**src/rtl/router_pkt_ctrl.sv**
```systemverilog
// Router packet controller: parses header/payload/parity bytes from a single
// source, steers them into one of three destination FIFOs, checks packet
// parity, and soft-resets any FIFO whose reader stops draining it.
module router_pkt_ctrl #(
  parameter int TIMEOUT = 30
) (
  input  logic       clock,
  input  logic       reset,
  input  logic       pkt_valid,
  input  logic [7:0] data_in,
  input  logic [2:0] fifo_full,
  input  logic [2:0] fifo_empty,
  input  logic [2:0] read_enb,
  output logic       busy,
  output logic [2:0] write_enb,
  output logic       lfd_state,
  output logic [2:0] vld_out,
  output logic [2:0] soft_reset,
  output logic       err
);

  localparam int CW = $clog2(TIMEOUT + 1);

  typedef enum logic [2:0] {
    IDLE,
    PAYLOAD,
    PARITY,
    DROP,
    CHECK
  } state_t;

  state_t      state;
  state_t      state_next;
  logic [1:0]  addr_q;
  logic [5:0]  len_q;
  logic [5:0]  count;
  logic [7:0]  parity_acc;
  logic [6:0]  drop_left;
  logic        accept;
  logic        abort;
  logic [1:0]  hdr_addr;
  logic [5:0]  hdr_len;
  logic [2:0]  hdr_sel;
  logic [2:0]  dest_sel;
  logic        dest_full;
  logic        soft_hit;
  logic [CW-1:0] to_cnt [3];

  // Address 3 maps to no FIFO, so it decodes to an all-zero select.
  function automatic logic [2:0] addr_onehot(input logic [1:0] a);
    case (a)
      2'd0:    return 3'b001;
      2'd1:    return 3'b010;
      2'd2:    return 3'b100;
      default: return 3'b000;
    endcase
  endfunction

  assign hdr_addr  = data_in[1:0];
  assign hdr_len   = data_in[7:2];
  assign hdr_sel   = addr_onehot(hdr_addr);
  assign dest_sel  = addr_onehot(addr_q);
  assign dest_full = |(fifo_full & dest_sel);
  assign soft_hit  = |(soft_reset & dest_sel);
  assign vld_out   = ~fifo_empty;

  // Next-state and handshake decode; reset forces every strobe low.
  always_comb begin
    state_next = state;
    busy       = 1'b0;
    write_enb  = 3'b000;
    lfd_state  = 1'b0;
    accept     = 1'b0;
    abort      = 1'b0;
    if (!reset) begin
      case (state)
        IDLE: begin
          if (pkt_valid) begin
            if (hdr_addr == 2'd3) begin
              accept     = 1'b1;
              state_next = DROP;
            end else if (|(fifo_full & hdr_sel)) begin
              busy = 1'b1;
            end else begin
              accept     = 1'b1;
              write_enb  = hdr_sel;
              lfd_state  = 1'b1;
              state_next = (hdr_len == 6'd0) ? PARITY : PAYLOAD;
            end
          end
        end
        PAYLOAD: begin
          if (soft_hit) begin
            busy       = 1'b1;
            abort      = 1'b1;
            state_next = DROP;
          end else begin
            busy = dest_full;
            if (pkt_valid && !dest_full) begin
              accept    = 1'b1;
              write_enb = dest_sel;
              if (count + 6'd1 == len_q) state_next = PARITY;
            end
          end
        end
        PARITY: begin
          if (soft_hit) begin
            busy       = 1'b1;
            abort      = 1'b1;
            state_next = DROP;
          end else begin
            busy = dest_full;
            if (pkt_valid && !dest_full) begin
              accept     = 1'b1;
              write_enb  = dest_sel;
              state_next = CHECK;
            end
          end
        end
        CHECK: begin
          busy       = 1'b1;
          state_next = IDLE;
        end
        DROP: begin
          if (pkt_valid) begin
            accept = 1'b1;
            if (drop_left == 7'd1) state_next = IDLE;
          end
        end
        default: state_next = IDLE;
      endcase
    end
  end

  // Packet state, byte counters and running parity; the parity byte itself
  // is folded into the accumulator so a good packet leaves it at zero.
  always_ff @(posedge clock) begin
    if (reset) begin
      state      <= IDLE;
      addr_q     <= 2'd0;
      len_q      <= 6'd0;
      count      <= 6'd0;
      parity_acc <= 8'd0;
      drop_left  <= 7'd0;
      err        <= 1'b0;
    end else begin
      state <= state_next;
      err   <= 1'b0;
      case (state)
        IDLE: begin
          if (accept) begin
            addr_q     <= hdr_addr;
            len_q      <= hdr_len;
            count      <= 6'd0;
            parity_acc <= data_in;
            drop_left  <= {1'b0, hdr_len} + 7'd1;
          end
        end
        PAYLOAD: begin
          if (abort) begin
            drop_left <= {1'b0, len_q - count} + 7'd1;
          end else if (accept) begin
            count      <= count + 6'd1;
            parity_acc <= parity_acc ^ data_in;
          end
        end
        PARITY: begin
          if (abort) begin
            drop_left <= 7'd1;
          end else if (accept) begin
            parity_acc <= parity_acc ^ data_in;
          end
        end
        CHECK: begin
          err        <= |parity_acc;
          parity_acc <= 8'd0;
          count      <= 6'd0;
        end
        DROP: begin
          if (accept) drop_left <= drop_left - 7'd1;
        end
        default: ;
      endcase
    end
  end

  // Per-output stall watchdog: the pulse lands in the TIMEOUT-th stalled cycle.
  always_ff @(posedge clock) begin
    for (int i = 0; i < 3; i++) begin
      if (reset) begin
        to_cnt[i]     <= '0;
        soft_reset[i] <= 1'b0;
      end else if (fifo_empty[i] || read_enb[i]) begin
        to_cnt[i]     <= '0;
        soft_reset[i] <= 1'b0;
      end else if (to_cnt[i] == CW'(TIMEOUT - 2)) begin
        to_cnt[i]     <= '0;
        soft_reset[i] <= 1'b1;
      end else begin
        to_cnt[i]     <= to_cnt[i] + CW'(1);
        soft_reset[i] <= 1'b0;
      end
    end
  end

endmodule

```
**config.mk**
```make
export PLATFORM = ihp-sg13g2
export DESIGN_NAME = router_pkt_ctrl
export DESIGN_NICKNAME = d
export VERILOG_FILES = /design/src/rtl/router_pkt_ctrl.sv
export SDC_FILE = /design/constraint.sdc
export NUM_CORES = 1
export LEC_CHECK = 0
export ABC_AREA = 1
export BUFFER_PORTS_ARGS = -buffer_cell sg13g2_buf_2
export CORE_AREA = 20 20 119 122
export CTS_CLUSTER_DIAMETER = 80
export CTS_CLUSTER_SIZE = 7
export DETAILED_ROUTE_END_ITERATION = 8
export DIE_AREA = 0 0 139 142
export PLACE_DENSITY = 0.88
export SLEW_MARGIN = 20
export SYNTH_ARGS = -nofsm -noshare
export SYNTH_HDL_FRONTEND = slang
export SYNTH_SLANG_ARGS = --single-unit
```
**constraint.sdc**
```tcl
create_clock -name clock -period 2.3 [get_ports clock]
set_clock_uncertainty 0.2 [all_clocks]
set_input_delay 0.23 -clock clock [delete_from_list [all_inputs] [get_ports clock]]
set_output_delay 0.23 -clock clock [all_outputs]
set_load 0.05 [all_outputs]
```
# After elaboration in Yosys (flattened, before gate mapping)
# Memory sizes are Yosys's and may differ from the RTL's.
# Cells that the tools add are included.
# word_totals
register_bits,36
ramBits,15
output_inout_bits,12
wordCells,183
mem_count,1
# memory_table
name,depth,width,read_ports,rd_clocked_by_memory_dff,write_ports,line_no,rtl
to_cnt,3,5,3,0,3,47,logic [CW-1:0] to_cnt [3];
# classes
addsub,8
eq_ne,29
mux,99
n_bitwise,15
n_reduce_logical,23
# ops
operator,n
1-bit two-way mux,54
3-bit two-way mux,16
5-bit two-way mux,9
7-bit two-way mux,4
7-bit one-hot mux with 4 select lines,1
8-bit two-way mux,3
8-bit one-hot mux with 3 select lines,1
"2-bit inequality test, second input constant",10
6-bit two-way mux,3
3-bit one-hot mux with 3 select lines,2
6-bit one-hot mux with 3 select lines,1
"5-bit by 1-bit adder with 5-bit output, second input constant",3
"5-bit equality test, second input constant",3
"6-bit by 1-bit adder with 7-bit output, second input constant",2
"3-bit inequality test, second input constant",4
3-bit one-hot mux with 4 select lines,1
3-bit AND,3
1-bit bitwise OR,9
3-bit OR reduction,3
4-bit AND reduction,2
8-bit OR reduction,1
8-bit XOR,1
"7-bit by 1-bit equality test with 1-bit output, second input constant",1
7-bit AND reduction,1
26 further kinds,36

# Logic depth before layout (Yosys ltp)
# depth
depth_word,13
ltp_mapped,16
ltp_nobuf,16

# Worst setup path after synthesis
# OpenSTA, ideal clock, no wires.
# synth_timing
path_type,reg2out
start,register state[1]
end,output write_enb[1]
t_arrival_ps,1293
required_ps,1870
slack_ps,577
stages_incl_launch_ff,8
n_path_buf,0
cell_sequence,dfrbpq_1 nor2_2 inv_2 nor2_2 nand3_1 nor2_1 inv_1 o21ai_1
# synth_via
elab_chain_cells,4
word_cells_on_any_way,6
classes_between,eq/ne: 2; mux: 2; reduce/logical: 2
# synth_lines
element,line_no,rtl
from (decl),32,state_t state;
from (signal assigned),147,state <= state_next;
3-bit by 2-bit equality test with 1-bit output or 3-bit by 1-bit equality test with 1-bit output (tied branches),76,case (state)
2-bit OR reduction (no source line),n/a,
3-bit one-hot mux with 2 select lines (*),76,
3-bit two-way mux (*),75,if (!reset) begin
to (decl),15,"output logic [2:0] write_enb,"
# Mark *: on every way between the ends. The rest lies on a longest branch, timed or not.

# Worst setup path after layout
# layout_timing
start,register state[0]
end,output busy
# layout_via
elab_chain_cells,4
word_cells_on_any_way,7
classes_between,eq/ne: 3; mux: 2; reduce/logical: 2
# layout_lines
element,line_no,rtl
3-bit by 2-bit equality test with 1-bit output or 3-bit by 1-bit equality test with 1-bit output (tied branches),76,
2-bit OR reduction (no source line),n/a,
1-bit one-hot mux with 3 select lines (*),76,
1-bit two-way mux (*),75,
to (decl),14,"output logic busy,"
# Marks and branches as above.

==> metrics.txt <==
result of the run completed; total number of vias 2992; worst hold slack slightly below 0.06 ns; die area slightly below 20000 um2; xor and xnor area share after synthesis under 10%; fin crit share 82.3%; sw frac between 30 and 40%; TritonRoute pass-1 iters 4; Netlist cell types 29; Seq. cell area ~2500 um2; post-DR wirelength/cell approximately 20 um; number of top-level pins 32; sequential area share after synthesis 43.5%; synth warn 1; CP Capture Type output pin; max_cap viols 0; # Taps 0; # fillers 496; core area 9670 um2; RePlAce Congestion 0.556; syn_area_per_cell 13.3 um2; Leak ~210 nW; number of I/O port buffers 31; Post-Syn Instances roughly 430; synthesized flop and latch total 51; synth cell count leaders nand2_1, inv_1, nor2_1; # DRC 0; vias in the first global route 2968; H-tree Lvls 3; initial core utilization 59.3%; Peak VDD IR slightly below 0.008 V; largest family of logic cells by synthesized area simple AND/OR/NAND/NOR gates; power share of the clock group between 10% and 20%; placed insts 520; ranking of synthesized cells by area dfrbpq_1, nand2_1, nor2_1; post-synthesis simple-gate area fraction slightly below 30%; first-pass GRT wire length 17.2 mm; Final #Nets 558; global route overflow 0; Most used DFF post-synth dfrbpq_1; cell internal pwr 1.92 mW; Via-to-Cell Ratio 5.53; CTS tree built; post-synthesis cell area 5740 um2; Net Sw Power just under 1 mW; Sinks on Clock Net 51; CP startpoint kind register; Total Neg Setup Slack 0 ns; Final setup viols 0; area of the multi-input gates between 2000 and 3000 um2; Fmax 528 MHz; total CTS buffers 9; clk root buf buf_4; Worst-path clk slew roughly 0.060 ns; Post-DP HPWL 8.43 mm; # rows 26; fraction of layout cells with a size suffix above 1 10.9%; max-fanout violation count 0; Seq pwr share 52.0%; Hold/Removal Path Class input pin to register; fin. max-slew vios 0; largest net degree at the start of global routing 9; RSZ-0062 raised after global routing false; Clock Path Buffers 2; Slew @ Worst Pin 0.330 ns; diode count 0; Syn-to-layout area delta 16.8%; initial antenna violation count 0; Post-DRT Antenna Nets 0; hold violation total from the final report 0; Final min period 1.89 ns; dpl cell area 6430 um2; Skew-Pair Late Insertion Delay 0.24 ns; top cell type's share of synthesized area 43.5%; WP data required 1.87 ns; CP arrival between 1 and 1.5 ns; post-synthesis compound-gate area fraction between 10% and 20%; Die X around 140 um; critical path class register to output pin; Combinational Power Share 35.6%; Detailed Route WL 10.6 mm; Die H 142 um; Slew headroom 86.8%; multiplexer share of the synthesized area 0%; Iter 0 DRT Violations 190; final instance area 6700 um2; GRT Overall Usage around 7.6%; post-synth top area cell dfrbpq_1; non-filler cells, final 541; PwrDens 431 nW/um2; most frequent cell after synthesis nand2_1; CP max FO 8
cell usage in the layout, fill, tap and decap left out, drive strengths merged:
cell type / instances
a221oi: 2
nand4: 6
nand3: 20
o21ai: 34
dlygate4sd3: 7
or2: 1
a21o: 2
nor2b: 12
xnor2: 12
nand3b: 3
nand2b: 4
nor2: 60
buf: 53
inv: 69
nor4: 5
xor2: 10
a22oi: 10
nor3: 23
and2: 2
tiehi: 51
dfrbpq: 51
nand2: 66
a21oi: 38
per-layer routing:
metal | vias up | GRT usage [%] | routed length [um]
Metal5 | - | 0 | 0
Metal4 | 0 | 0.0484 | 486
Metal3 | 78 | 11.1 | 4360
Metal2 | 1296 | 20.4 | 5710
Metal1 | 1618 | - | -
worst paths after layout:
path / start / end / slack, ns / cells after the start
min reg2reg: to_cnt[2][0] / to_cnt[2][0] / 0.08 / 1
max: state[0] / busy / 0.41 / 10
min: data_in[6] / parity_acc[6] / 0.06 / 3
max reg2reg: addr_q[1] / count[4] / 0.43 / 12
what timing repair did:
action | 4_1_cts | 5_1_grt
setup buffers | 0 | 0
endpoints found under the hold margin | 4 | 0
gates resized for setup | 0 | 0
hold buffers | 7 | 0
final cells by class:
cell class              count  area share, %
clock buffers               9           1.95
tie cells                  51           5.52
clock inverters             5          0.406
flip-flops and latches     51           37.3
repair buffers             51           7.31
multi-input cells         310           42.1
inverters                  64           5.49
power groups by stage:
stage	Sequential (mW)	Clock, mW	Combinational, mW
2_1_floorplan	1.49	0	0.778
3_3_place_gp	1.52	0	0.973
3_5_place_dp	1.52	0	1.00
4_1_cts	1.50	0.365	1.01
5_1_grt	1.51	0.400	1.14
6_report	1.50	0.356	1.03
registers in the layout, indices dropped and copies added (netlist names):
signal,cells
parity_acc,8
to_cnt,15
soft_reset,3
addr_q,2
err,1
count,6
state,3
len_q,6
drop_left,7
per-stage QoR:
stage	total power [mW]	worst slack, ns	utilization, %
CTS	2.88	0.411	69.3
detailed placement	2.52	0.395	66.5
floorplan	2.27	0.577	-
finish	2.89	0.407	69.3
global placement	2.49	0.491	66.5
global route	3.05	0.276	69.3
critical path: stages, from the launching register on:
cell      delay (ns)
dfrbpq_1        0.24
nor2_2          0.10
inv_2           0.05
nor2_2          0.06
buf_1           0.17
inv_1           0.13
nor2_1          0.12
nand2_1         0.07
nand3_1         0.05
and2_1          0.09
buf_2           0.14
cell families (layout without fill, tap and decap cells):
family                    after synthesis  in the layout
other                                   1             51
xor gates and xnor gates               22             22
AOI/OAI and AO/OA                      86             86
DFF                                    51             51
and+or+nand+nor                       202            202
buffers and inverters                  70            129
No activity file was read; power rests on OpenSTA's default activity.
